==> config.mk <==
export PLATFORM = ihp-sg13g2
export DESIGN_NAME = cmult_arbiter
export DESIGN_NICKNAME = d
export VERILOG_FILES = /design/src/rtl/cmult_arbiter.sv
export SDC_FILE = /design/constraint.sdc
export NUM_CORES = 1
export LEC_CHECK = 0
export BUFFER_PORTS_ARGS = -buffer_cell sg13g2_buf_2
export CORE_MARGIN = 22
export CORE_UTILIZATION = 49
export CTS_CLUSTER_SIZE = 6
export DETAILED_ROUTE_END_ITERATION = 10
export GPL_TIMING_DRIVEN = 0
export MAX_ROUTING_LAYER = Metal4
export PLACE_DENSITY_LB_ADDON = 0.2
export SYNTH_ARGS = -nofsm -noshare
export SYNTH_HDL_FRONTEND = slang
export SYNTH_SLANG_ARGS = --single-unit
==> constraint.sdc <==
create_clock -name Clk -period 1.3 [get_ports Clk]
set_input_delay 0.195 -clock Clk [delete_from_list [all_inputs] [get_ports Clk]]
set_output_delay 0.195 -clock Clk [all_outputs]
set_load 0.01 [all_outputs]
==> src/rtl/cmult_arbiter.sv <==
// Two-requester round-robin front end for a shared registered complex multiplier.
// One operation in flight: IDLE -> ISSUE -> CAPT -> RESP, result held until the consumer takes it.
module cmult_arbiter #(
    parameter int COUNT_WIDTH = 16
) (
    input  logic                   Clk,
    input  logic                   Reset,
    input  logic                   ReqValid0,
    input  logic                   ReqValid1,
    input  logic [15:0]            ReqOpA0,
    input  logic [15:0]            ReqOpA1,
    input  logic [15:0]            ReqOpB0,
    input  logic [15:0]            ReqOpB1,
    output logic                   ReqReady0,
    output logic                   ReqReady1,
    output logic [15:0]            MulIn1,
    output logic [15:0]            MulIn2,
    input  logic [33:0]            MulResult,
    output logic                   RespValid,
    output logic                   RespId,
    output logic [33:0]            RespData,
    input  logic                   RespReady,
    output logic                   Busy,
    output logic [COUNT_WIDTH-1:0] OpCount
);

    typedef enum logic [1:0] {
        ST_IDLE,
        ST_ISSUE,
        ST_CAPT,
        ST_RESP
    } state_t;

    state_t                   state_q;
    logic                     rr_q;
    logic [15:0]              mul_in1_q;
    logic [15:0]              mul_in2_q;
    logic                     resp_valid_q;
    logic                     resp_id_q;
    logic [33:0]              resp_data_q;
    logic                     busy_q;
    logic [COUNT_WIDTH-1:0]   op_count_q;

    logic                     grant_valid;
    logic                     grant_id;
    logic [1:0]               req_ready;
    logic [15:0]              op_a_d;
    logic [15:0]              op_b_d;
    logic [COUNT_WIDTH-1:0]   op_count_d;

    // rr_q names the requester that wins when both are pending.
    always_comb begin
        grant_valid = 1'b0;
        grant_id    = 1'b0;
        if (state_q == ST_IDLE) begin
            if (ReqValid0 && ReqValid1) begin
                grant_valid = 1'b1;
                grant_id    = rr_q;
            end else if (ReqValid0) begin
                grant_valid = 1'b1;
                grant_id    = 1'b0;
            end else if (ReqValid1) begin
                grant_valid = 1'b1;
                grant_id    = 1'b1;
            end
        end
    end

    for (genvar gi = 0; gi < 2; gi++) begin : g_ready
        assign req_ready[gi] = grant_valid && (grant_id == 1'(gi));
    end

    assign op_a_d     = grant_id ? ReqOpA1 : ReqOpA0;
    assign op_b_d     = grant_id ? ReqOpB1 : ReqOpB0;
    assign op_count_d = op_count_q + 1'b1;

    always_ff @(posedge Clk) begin
        if (Reset) begin
            state_q      <= ST_IDLE;
            rr_q         <= 1'b0;
            mul_in1_q    <= '0;
            mul_in2_q    <= '0;
            resp_valid_q <= 1'b0;
            resp_id_q    <= 1'b0;
            resp_data_q  <= '0;
            busy_q       <= 1'b0;
            op_count_q   <= '0;
        end else begin
            case (state_q)
                ST_IDLE: begin
                    if (grant_valid) begin
                        mul_in1_q <= op_a_d;
                        mul_in2_q <= op_b_d;
                        resp_id_q <= grant_id;
                        rr_q      <= ~grant_id;
                        busy_q    <= 1'b1;
                        state_q   <= ST_ISSUE;
                    end
                end
                ST_ISSUE: begin
                    state_q <= ST_CAPT;
                end
                ST_CAPT: begin
                    // Multiplier output reflects operands registered two edges ago.
                    resp_data_q  <= MulResult;
                    resp_valid_q <= 1'b1;
                    state_q      <= ST_RESP;
                end
                ST_RESP: begin
                    if (RespReady) begin
                        resp_valid_q <= 1'b0;
                        busy_q       <= 1'b0;
                        op_count_q   <= op_count_d;
                        state_q      <= ST_IDLE;
                    end
                end
                default: begin
                    state_q <= ST_IDLE;
                end
            endcase
        end
    end

    assign ReqReady0 = req_ready[0];
    assign ReqReady1 = req_ready[1];
    assign MulIn1    = mul_in1_q;
    assign MulIn2    = mul_in2_q;
    assign RespValid = resp_valid_q;
    assign RespId    = resp_id_q;
    assign RespData  = resp_data_q;
    assign Busy      = busy_q;
    assign OpCount   = op_count_q;

endmodule
# [Word-level counts from Yosys, hierarchy flattened]
# Cells that the tools add are included.
[totals] latch_bits=0 romBits=0 memories=0 input_bits=103 ramBits=0 regBits=88 elab_cells=43 out_inout_bits=87
[op_classes] eq_ne=5 bitwise_logic=1 add_sub_neg=1 n_lt_le_gt_ge=0 multipliers=0 n_mux=16 shifts=0 div_mod_pow=0 n_reduce_logical=11
[op_table] op="2-to-1 mux 16 bit" count=2
[op_table] op="adder 16 x 1 -> 16 bit (second input constant)" count=1
[op_table] op="2-to-1 mux 1 bit" count=9
[op_table] op="one-hot mux 2 bit (4 select lines)" count=1
[op_table] op="AND reduction 2 bit" count=4
[op_table] op="equality test 2 bit (second input constant)" count=2
[op_table] op="2-to-1 mux 2 bit" count=2
[op_table] op="inequality test 2 bit (second input constant)" count=2
[op_table] op="one-hot mux 1 bit (2 select lines)" count=2
[op_table] op="nonzero test 2 bit" count=2
[op_table] op="logical AND 1 bit" count=3
[op_table] op="AND reduction 3 bit" count=1
[op_table] op="equality test 2 x 1 -> 1 bit (second input constant)" count=1
[op_table] op="logical NOT 2 bit" count=1
[op_table] op="inverter 1 bit" count=1

# [Depth between registers and ports, before layout]
# Gate-level depths: netlist of run 1.
[depth] word_depth=6 depth_mapped=7 mapped_depth_nobuf=5

# [Worst setup path after synthesis of run 1]
# Ideal clock, no wire load.
[synth_path] path_type="reg2reg" from="register op_count_q[2] (netlist: OpCount[2])" to="register op_count_q[15] (netlist: OpCount[15])" path_slack_ns=0.176 period_less_slack_ns=1.124 t_required_ns=1.183 path_stages_with_launch=6 setup_ns=0.117 path_buffers=0 arrival_time_ns=1.007 cell_sequence="dfrbpq_1 nand3_1 nor4_2 nand4_1 xnor2_1 and2_1"
[synth_via] elab_chain_cells=1
[synth_rtl] item="start, declared" line="42" rtl="logic [COUNT_WIDTH-1:0] op_count_q;"
[synth_rtl] item="start signal, assigned" line="113" rtl="op_count_q <= op_count_d;"
[synth_rtl] item="adder 16 x 1 -> 16 bit" line="75" rtl="assign op_count_d = op_count_q + 1'b1;"
# No other way between the ends.
# A chain may end at the register's enable or synchronous reset.

# [Worst setup path in the final report of run 1]
[layout_path] from="register state_q[1]" to="register op_count_q[15] (netlist: OpCount[15])"
[layout_via] elab_chain_cells=2
[layout_rtl] item="start, declared" line="34" rtl="state_t state_q;"
[layout_rtl] item="start signal, assigned" line="79" rtl="state_q <= ST_IDLE;"
[layout_rtl] item="start signal, assigned" line="97" rtl="state_q <= ST_ISSUE;"
[layout_rtl] item="start signal, assigned" line="101" rtl="state_q <= ST_CAPT;"
[layout_rtl] item="equality test 2 bit" line="89" rtl="case (state_q)"
[layout_rtl] item="AND reduction 2 bit (no line)"
# No other way between the ends.

==> reports/results.tsv, run 1 <==
stage	metric	value	unit
outcome	outcome	finished, violations left	
outcome	violations	fanout limit	
pwr	power.share.combinational	0.121	
die	die_area	27420	um^2
cts	cts_buffer_depth	2	
route	routed_wl	19360	um
route	drt_iter0_drc	228	
route	wl_per_cell	24.95	um
sta	hold_viol	0	
place	port_buffers	188	
sta	period_minus_slack	1.241	ns
die	tapCellCount	0	
synthesis	synth-simple-area-share	0.1703	
pwr	clkPwrFrac	0.259	
cts	tritoncts	done	
setup_path	required	1.52	ns
synthesis	synthFlopType	dfrbpq_1	
pwr	powerDensity	608.1	nW/um^2
route	ant_nets	0	
pwr	pwr-share-seq	0.621	
final_layout	layoutNonFillerInstCount	776	
cts	clock_latency	0.33	ns
pwr	intPower	5.182	mW
synthesis	synth-xor-area-share	0.03206	
place	gp_congestion	0.7380	
setup_path	cp-start-kind	flop	
global_routing	grt_overflow	0	
synthesis	synth_compound_area_frac	0.1580	
synthesis	syn_area_per_cell	16.69	um^2
global_routing	track_usage	0.1319	
final_layout	area_growth	44.38	%
synthesis	yosys.cell_types.count	21	
sta	post-route-period-util	0.9545	
final_layout	fin_area	10460	um^2
sta	fmax	0.8059	GHz
final_layout	diodes	0	
sta	worstMarginPinSlew	0.3183	ns
global_routing	grt_max_degree	17	
setup_path	end_kind	flop	
setup_path	criticalPathCategory	flop to flop	
sta	fin_ws	0.05912	ns
sta	maxSlewHeadroom	0.8730	
sta	drv_slew	0	
pwr	power.leakage	296.9	nW
setup_path	worstPathMaxFanout	5	
die	die_h	165.6	um
cts	clk_pin_slew	0.04	ns
pwr	power_switching	1.179	mW
final_layout	final_nets	873	
route	via_count	3912	
die	die_width	165.6	um
die	ios	190	
die	fp-row-count	31	
route	dr.pass1.iters	4	
cts	clock-root-buffer	buf_4	
sta	rsz0062_at_grt	yes	
synthesis	synth_cells	434	
flow_run	maxCapViolCount	0	
global_routing	grt_pass1_wl	28300	um
route	vias_per_cell	5.041	
global_routing	grt_pass1_vias	4096	
setup_path	critPathArrivalTime	1.46	ns
sta	finalClockSkew	0.005257	ns
route	drc	0	
final_layout	drive_gt1_frac	0.2899	
place	dp.cells	735	
cts	cts_sinks	88	
final_layout	mostFrequentLayoutCells	195 x buf_2, 101 x nand2_1, 91 x a21oi_1, 88 x tiehi, 86 x dfrbpq_1	
place	place_ws	-0.09271	ns
global_routing	antenna_found_initial	0	
sta	drv_fanout	1	
hold_path	hp-class	input pin to flop	
cts	numCtsBuffers	17	
die	initial_utilization	0.5091	
synthesis	muxShareOfSynthArea	0	
sta	setup-violations-final	0	
synthesis	synth_comb_area_leader	simple AND/OR/NAND/NOR gates	
pwr	vdd.ir_drop.worst	11520	uV
cts	htreeDepth	4	
die	core-area	14230	um^2
synthesis	ys_seq_area_frac	0.5951	
synthesis	yosys_warnings	1	
place	dp_hpwl	15750	um
final_layout	final_common_cell	buf_2	
pwr	p_sw_frac	0.1853	
synthesis	ys_ff_latch	88	
place	place_area	9771	um^2
synthesis	synth.cell_area	7245	um^2
## critical path, stage by stage (launching register included)
cell      delay [ns]
dfrbpq_2        0.20
buf_2           0.08
nand3_1         0.19
nor4_2          0.17
buf_2           0.14
nand4_1         0.15
xnor2_1         0.10
and2_1          0.10
## through the flow
step	util	hold slack, ns	total power [mW]	setup TNS [ns]
2_1_floorplan	-	0.3008	4.306	0
3_3_place_gp	0.6733	0.2853	4.627	0
3_5_place_dp	0.6866	0.2889	4.684	-0.8447
4_1_cts	0.7210	0.01260	6.347	0
5_1_grt	0.7351	-0.004077	6.594	-0.1662
6_report	0.7351	0.02915	6.361	0
## registers in the layout, indices dropped and copies added (netlist names)
name	cells
state_q	2
OpCount	16
RespValid	1
RespId	1
rr_q	1
Busy	1
RespData	34
MulIn2	16
MulIn1	16
## what timing repair did
| item | CTS | global route |
|---|---|---|
| resized for setup | 14 | 11 |
| setup endpoints to repair | 25 | 31 |
| setup buffers | 4 | 15 |
| hold endpoints to repair | 0 | 1 |
| pin swaps | 4 | 6 |
| hold buffers | 0 | 1 |
## power by group through the flow
stage	Combinational, mW	Sequential, mW	Clock, mW
after floorplan	0.296	4.01	0
after global placement	0.648	3.98	0
after detailed placement	0.697	3.99	0
after CTS	0.719	3.95	1.68
after global routing	0.846	3.96	1.79
final	0.767	3.95	1.64
## synthesized netlist by cell type, drive strengths merged (6+ instances only)
| cell | n | area share |
|---|---|---|
| dfrbpq | 88 | 0.60 |
| nand3 | 6 | 0.0075 |
| nor2b | 9 | 0.011 |
| xor2 | 9 | 0.018 |
| a22oi | 11 | 0.016 |
| nand2 | 101 | 0.10 |
| inv | 16 | 0.012 |
| xnor2 | 7 | 0.014 |
| o21ai | 22 | 0.028 |
| a21oi | 91 | 0.11 |
| buf | 31 | 0.032 |
| nor2 | 25 | 0.025 |
## cell type report
type	instances	area (um^2)
clock inverter	8	43.55
fill	690	3770
inverter	16	87.09
timing repair buffer	234	2146
multi-input combinational	298	2624
buffer	27	214.1
tie	88	638.7
clock buffer	17	391.9
sequential	88	4315
## final timing paths
| kind | start | end | slack, ns | cells past startpoint |
|---|---|---|---|---|
| setup / recovery | state_q[1] | OpCount[15] | 0.06 | 7 |
| hold / removal | ReqOpA1[10] | MulIn1[10] | 0.03 | 3 |
| setup reg to reg | state_q[1] | OpCount[15] | 0.06 | 7 |
| hold reg to reg | MulIn1[3] | MulIn1[3] | 0.30 | 2 |
## logic make-up (layout without fill, tap and decap cells)
| logic type | Yosys count | after routing |
|---|---|---|
| xor gates and xnor gates | 16 | 16 |
| buffers and inverters | 47 | 302 |
| AOI/OAI and AO/OA | 124 | 124 |
| and+or+nand+nor | 158 | 158 |
| DFF | 88 | 88 |
| other | 1 | 88 |
## routing by layer
layer | vias up | global-route usage | wire (um)
Metal5 | - | - | 0
Metal4 | 0 | 0.001354 | 667
Metal1 | 2102 | - | -
Metal3 | 77 | 0.1457 | 8552
Metal2 | 1733 | 0.2444 | 10140
Note: power is estimated with default switching activity, not from simulation.
==> run 2, diff against run 1 <==
Settings changed: CORE_UTILIZATION 49 to 53.
Clock period 1.3 ns to 1.5 ns, I/O delays scaled along.
==> reports/results.tsv, run 2 (same netlist as run 1, synthesis figures left out) <==
stage	metric	value	unit	change
place	place_area	9771	um^2	unchanged
flow_run	maxCapViolCount	0		unchanged
sta	hold_viol	0		unchanged
sta	setup-violations-final	0		unchanged
route	drc	0		unchanged
route	drt_iter0_drc	199		was 228
cts	tritoncts	done		unchanged
setup_path	cp_slowest_cell	dfrbpq_2		unchanged
global_routing	track_usage	0.1370		was 0.1319
cts	numCtsBuffers	17		unchanged
route	dr.pass1.iters	4		unchanged
place	dp_hpwl	15970	um	was 15750 um
final_layout	final_common_cell	buf_2		unchanged
setup_path	required	1.27	ns	was 1.52 ns
sta	fin_ws	0.09868	ns	was 0.05912 ns
global_routing	antenna_found_initial	0		unchanged
setup_path	cp-start-kind	flop		unchanged
global_routing	grt_overflow	0		unchanged
setup_path	end_kind	primary output		was flop
sta	drv_slew	0		unchanged
sta	tns	0	ns	unchanged
final_layout	drive_gt1_frac	0.2829		was 0.2899
route	ant_nets	0		unchanged
place	dp.cells	735		unchanged
pwr	power.share.combinational	0.113		was 0.121
outcome	violations	fanout limit		unchanged
place	gp_congestion	0.7493		was 0.7380
place	port_buffers	188		unchanged
die	die_width	160.9	um	was 165.6 um
die	core-area	13230	um^2	was 14230 um^2
sta	maxSlewHeadroom	0.8675		was 0.8730
global_routing	grt_pass1_wl	28230	um	was 28300 um
route	via_count	3927		was 3912
sta	period_minus_slack	1.401	ns	
die	ios	190		unchanged
cts	htreeDepth	4		unchanged
final_layout	mostFrequentLayoutCells	191 x buf_2, 101 x nand2_1, 91 x a21oi_1, 88 x tiehi, 86 x dfrbpq_1		was 195 x buf_2, 101 x nand2_1, 91 x a21oi_1, 88 x tiehi, 86 x dfrbpq_1
pwr	intPower	4.455	mW	was 5.182 mW
die	initial_utilization	0.5477		was 0.5091
cts	cts_hold_buf	0		unchanged
die	die_h	160.9	um	was 165.6 um
final_layout	area_growth	41.15	%	was 44.38%
route	routed_wl	19060	um	was 19360 um
final_layout	final_nets	857		was 873
route	wl_per_cell	25.08	um	was 24.95 um
global_routing	grt_max_degree	17		unchanged
sta	worstMarginPinSlew	0.3322	ns	was 0.3183 ns
pwr	powerDensity	533.2	nW/um^2	was 608.1 nW/um^2
cts	clk_pin_slew	0.04	ns	about the same
place	place_ws	0.1066	ns	was -0.09271 ns
setup_path	criticalPathCategory	flop to primary output		was flop to flop
pwr	p_sw_frac	0.1829		was 0.1853
pwr	pwr-share-seq	0.628		was 0.621
setup_path	cpPeakStageDelay	0.21	ns	was 0.20 ns
final_layout	layoutNonFillerInstCount	760		was 776
sta	fmax	0.7136	GHz	
route	vias_per_cell	5.167		was 5.041
sta	rsz0062_at_grt	no		was yes
die	die_area	25890	um^2	was 27420 um^2
die	fp-row-count	30		was 31
cts	cts_sinks	88		unchanged
pwr	power_switching	0.9975	mW	was 1.179 mW
final_layout	diodes	0		unchanged
setup_path	crit_chain	nor2_2, nand2b_1, buf_2, nor2_2, buf_4, buf_2		was buf_2, nand3_1, nor4_2, buf_2, nand4_1, xnor2_1, and2_1
sta	post-route-period-util	0.9342		
setup_path	critPathArrivalTime	1.18	ns	was 1.46 ns
cts	cts_buffer_depth	2		unchanged
pwr	finalPower	5.453	mW	was 6.361 mW
cts	clock_latency	0.34	ns	was 0.33 ns
pwr	power.leakage	245.9	nW	was 296.9 nW
hold_path	hp-class	input pin to flop		unchanged
final_layout	largest_reg_flops	34		unchanged
final_layout	fin_area	10230	um^2	was 10460 um^2
global_routing	grt_pass1_vias	4002		was 4096
outcome	outcome	finished, violations left		unchanged
pwr	vdd.ir_drop.worst	16200	uV	was 11520 uV
final_layout	fill_cells	597		was 690
sta	drv_fanout	1		unchanged
cts	clock-root-buffer	buf_4		unchanged
pwr	clkPwrFrac	0.258		was 0.259
setup_path	worstPathMaxFanout	8		was 5
die	tapCellCount	0		unchanged
sta	finalClockSkew	0.004955	ns	was 0.005257 ns
==> run 2: changes by cell type in the layout (fill, tap and decap cells not counted), sizes merged <==
cell | previous run | this run
dlygate4sd3 | 1 | 0
buf | 277 | 262
==> run 2: what timing repair did <==
action                                  4_1_cts  5_1_grt
pin swaps                                     1        1
resized for setup                             7        2
endpoints found under the hold margin         0        0
endpoints found under the setup margin        2        2
setup buffers                                 1        3
==> run 2: area by class of cell <==
class	count	area, um^2	share of cell area
Clock inverter	8	43.55	0.004258
Clock buffer	17	391.9	0.03832
Multi-Input combinational cell	298	2618	0.2560
Sequential cell	88	4315	0.4219
Inverter	16	87.09	0.008517
Timing Repair Buffer	218	1932	0.1890
Buffer	27	199.6	0.01952
Tie cell	88	638.7	0.06246
==> run 2: final timing paths <==
path                                    start      endpoint  slack (ns)  cells after the start
worst max-delay path               state_q[0]     ReqReady0         0.1                      6
worst min register to register      MulIn1[2]     MulIn1[2]        0.30                      2
worst min-delay path            MulResult[11]  RespData[11]        0.06                      3
worst max register to register     OpCount[2]   OpCount[15]        0.17                      5
==> run 2: per-stage QoR <==
step / hold slack, ns / utilization
after global placement: 0.2850 / 0.7244
after detailed placement: 0.2882 / 0.7387
after floorplan: 0.3029 / -
after CTS: 0.04834 / 0.7717
after global routing: 0.03203 / 0.7731
final: 0.06126 / 0.7731
==> run 2: routing by layer <==
layer,routed length (um),part of all wire,GRT usage
Metal2,10210,0.54,0.2596
Metal3,8168,0.43,0.1470
Metal4,682,0.036,0.001408
Metal5,0,0,-
==> run 2: critical path: cells and delay by family (launching register included) <==
| kind | cells | cell delay [ns] |
|---|---|---|
| DFF | 1 | 0.21 |
| and+or+nand+nor | 3 | 0.27 |
| buffers and inverters | 3 | 0.35 |
==> run 2: power groups by stage <==
stage | clock, mW | sequential (mW) | combinational (mW)
floorplan | 0 | 3.48 | 0.257
global placement | 0 | 3.45 | 0.557
detailed placement | 0 | 3.46 | 0.602
CTS | 1.43 | 3.43 | 0.609
global route | 1.51 | 3.44 | 0.682
finish | 1.41 | 3.43 | 0.618
==> run 3, diff against run 2 <==
Settings changed: CORE_ASPECT_RATIO set to 0.7, MAX_ROUTING_LAYER Metal4 to not set.
==> reports/results.tsv, run 3 (same netlist as run 1, synthesis figures left out) <==
stage	metric	value	unit	change
outcome	outcome	finished, violations left		unchanged
outcome	violations	fanout limit		unchanged
route	routed_wl	19440	um	was 19060 um
sta	fin_hold_ws	0.1020	ns	was 0.06126 ns
pwr	power_switching	1.146	mW	was 0.9975 mW
sta	finalClockSkew	0.009120	ns	was 0.004955 ns
global_routing	grt_pass1_vias	4024		was 4002
setup_path	r2r-end	OpCount[15]		unchanged
setup_path	critPathArrivalTime	1.16	ns	was 1.18 ns
place	gp_congestion	0.5779		was 0.7493
pwr	power.leakage	239.0	nW	was 245.9 nW
die	fp-row-count	25		was 30
cts	cts_buffer_depth	2		unchanged
die	initial_utilization	0.5508		was 0.5477
die	core-area	13150	um^2	was 13230 um^2
setup_path	crit_buf_inv	3		unchanged
final_layout	mostFrequentLayoutCells	190 x buf_2, 101 x nand2_1, 91 x a21oi_1, 88 x tiehi, 86 x dfrbpq_1		was 191 x buf_2, 101 x nand2_1, 91 x a21oi_1, 88 x tiehi, 86 x dfrbpq_1
pwr	pwr-share-seq	0.537		was 0.628
hold_path	hp-class	input pin to flop		unchanged
place	dp_hpwl	15920	um	was 15970 um
sta	fmax	0.7224	GHz	was 0.7136 GHz
pwr	intPower	5.249	mW	was 4.455 mW
die	die_area	26060	um^2	was 25890 um^2
route	dr.pass1.iters	6		was 4
setup_path	worstPathMaxFanout	8		unchanged
place	port_buffers	188		unchanged
setup_path	rr_worst_depth	5		unchanged
route	drt_iter0_drc	198		was 199
final_layout	diodes	0		unchanged
setup_path	end_kind	primary output		unchanged
route	vias_per_cell	5.179		was 5.167
sta	drv_fanout	1		unchanged
sta	fin_ws	0.1158	ns	was 0.09868 ns
flow_run	maxCapViolCount	0		unchanged
sta	period_minus_slack	1.384	ns	was 1.401 ns
die	die_h	141.8	um	was 160.9 um
pwr	clkPwrFrac	0.366		was 0.258
pwr	finalPower	6.395	mW	was 5.453 mW
cts	tritoncts	done		unchanged
final_layout	drive_gt1_frac	0.2823		was 0.2829
cts	cts_sinks	88		unchanged
sta	rsz0062_at_grt	no		unchanged
setup_path	criticalPathCategory	flop to primary output		unchanged
die	die_width	183.7	um	was 160.9 um
route	drc	0		unchanged
final_layout	final_nets	855		was 857
global_routing	track_usage	0.09947		was 0.1370
sta	post-route-period-util	0.9228		was 0.9342
pwr	power.share.combinational	0.097		was 0.113
final_layout	multi_input_area	2618	um^2	unchanged
final_layout	largest_reg_flops	34		unchanged
cts	numCtsBuffers	17		unchanged
setup_path	required	1.27	ns	about the same
hold_path	hold_end	MulIn1[5]		was RespData[11]
global_routing	grt_max_degree	17		unchanged
setup_path	cp_slowest_cell	dfrbpq_2		unchanged
setup_path	crit_chain	nor2_2, nand2b_1, buf_2, nor2_2, buf_4, buf_2		unchanged
place	place_ws	0.1003	ns	was 0.1066 ns
die	ios	190		unchanged
cts	clock_latency	0.29	ns	was 0.34 ns
sta	setup-violations-final	0		unchanged
cts	clk_pin_slew	0.03	ns	was 0.04 ns
final_layout	fill_cells	541		was 597
sta	worstMarginPinSlew	0.3138	ns	was 0.3322 ns
sta	drv_slew	0		unchanged
setup_path	r2r_slack	0.22	ns	was 0.17 ns
place	place_area	9771	um^2	unchanged
setup_path	crit_family	buffers and inverters		unchanged
setup_path	r2r-start	state_q[0]		was OpCount[2]
hold_path	min_path_cells	3		unchanged
sta	maxSlewHeadroom	0.8748		was 0.8675
sta	hold_viol	0		unchanged
pwr	p_sw_frac	0.1792		was 0.1829
global_routing	antenna_found_initial	0		unchanged
route	ant_nets	0		unchanged
final_layout	regArea	4315	um^2	unchanged
final_layout	area_growth	45.96	%	was 41.15%
route	via_count	3926		was 3927
cts	htreeDepth	4		unchanged
sta	tns	0	ns	unchanged
pwr	vdd.ir_drop.worst	5182	uV	was 16200 uV
global_routing	grt_overflow	0		unchanged
setup_path	cpPeakStageDelay	0.21	ns	about the same
final_layout	final_common_cell	buf_2		unchanged
global_routing	grt_pass1_wl	28640	um	was 28230 um
die	tapCellCount	0		unchanged
hold_path	worstHoldStart	ReqOpA1[5]		was MulResult[11]
route	wl_per_cell	25.65	um	was 25.08 um
pwr	powerDensity	604.8	nW/um^2	was 533.2 nW/um^2
setup_path	cp-start-kind	flop		unchanged
cts	clock-root-buffer	buf_8		was buf_4
final_layout	fin_area	10570	um^2	was 10230 um^2
==> run 3: power by group through the flow <==
| stage | Clock, mW | Sequential (mW) | Combinational (mW) |
|---|---|---|---|
| floorplan | 0 | 3.48 | 0.257 |
| global placement | 0 | 3.45 | 0.560 |
| detailed placement | 0 | 3.46 | 0.606 |
| CTS | 2.38 | 3.43 | 0.616 |
| global route | 2.44 | 3.44 | 0.689 |
| finish | 2.34 | 3.43 | 0.621 |
==> run 3: worst max path at each step <==
stage / depth (start not counted) / end / slack, ns / from
floorplan: 5 / OpCount[15] / 0.38 / OpCount[2]
global placement: 6 / OpCount[15] / 0.14 / RespReady
detailed placement: 6 / ReqReady1 / 0.10 / state_q[1]
CTS: 5 / ReqReady1 / 0.005 / state_q[1]
global route: 4 / ReqReady1 / 0.01 / state_q[1]
finish: 6 / ReqReady0 / 0.12 / state_q[1]
==> run 3: area by class of cell <==
| class | count | area share |
|---|---|---|
| plain buffers | 27 | 0.01887 |
| clock buffers | 17 | 0.07086 |
| clock inverters | 8 | 0.004118 |
| inverters | 16 | 0.008236 |
| multi-input cells | 298 | 0.2476 |
| flip-flops and latches | 88 | 0.4080 |
| tie cells | 88 | 0.06040 |
| repair buffers | 216 | 0.1819 |
==> run 3: timing repair <==
action | in CTS | in global routing
gates resized for setup | 6 | 3
endpoints found under the setup margin | 2 | 2
pin swaps | 0 | 1
setup buffers | 0 | 2
hold buffers | 0 | 0
endpoints found under the hold margin | 0 | 0
==> run 3: through the flow <==
stage,instances,utilization
4_1_cts,759,0.8039
6_report,758,0.8039
3_3_place_gp,709,0.7284
2_1_floorplan,521,-
3_5_place_dp,735,0.7428
5_1_grt,758,0.8039
==> run 3: per-layer routing <==
metal   wire length, um  global-route usage  up-vias
Metal5                0                   0        -
Metal4              497                   0        0
Metal3             8684              0.1570       91
Metal2            10260              0.2531     1775
Metal1                -                   -     2060
==> run 3: worst min-delay path, delay by kind of cell <==
family	cells	cell delay, ns
simple gates	1	0.03
compound gates	1	0.05
buf+inv	1	0.06
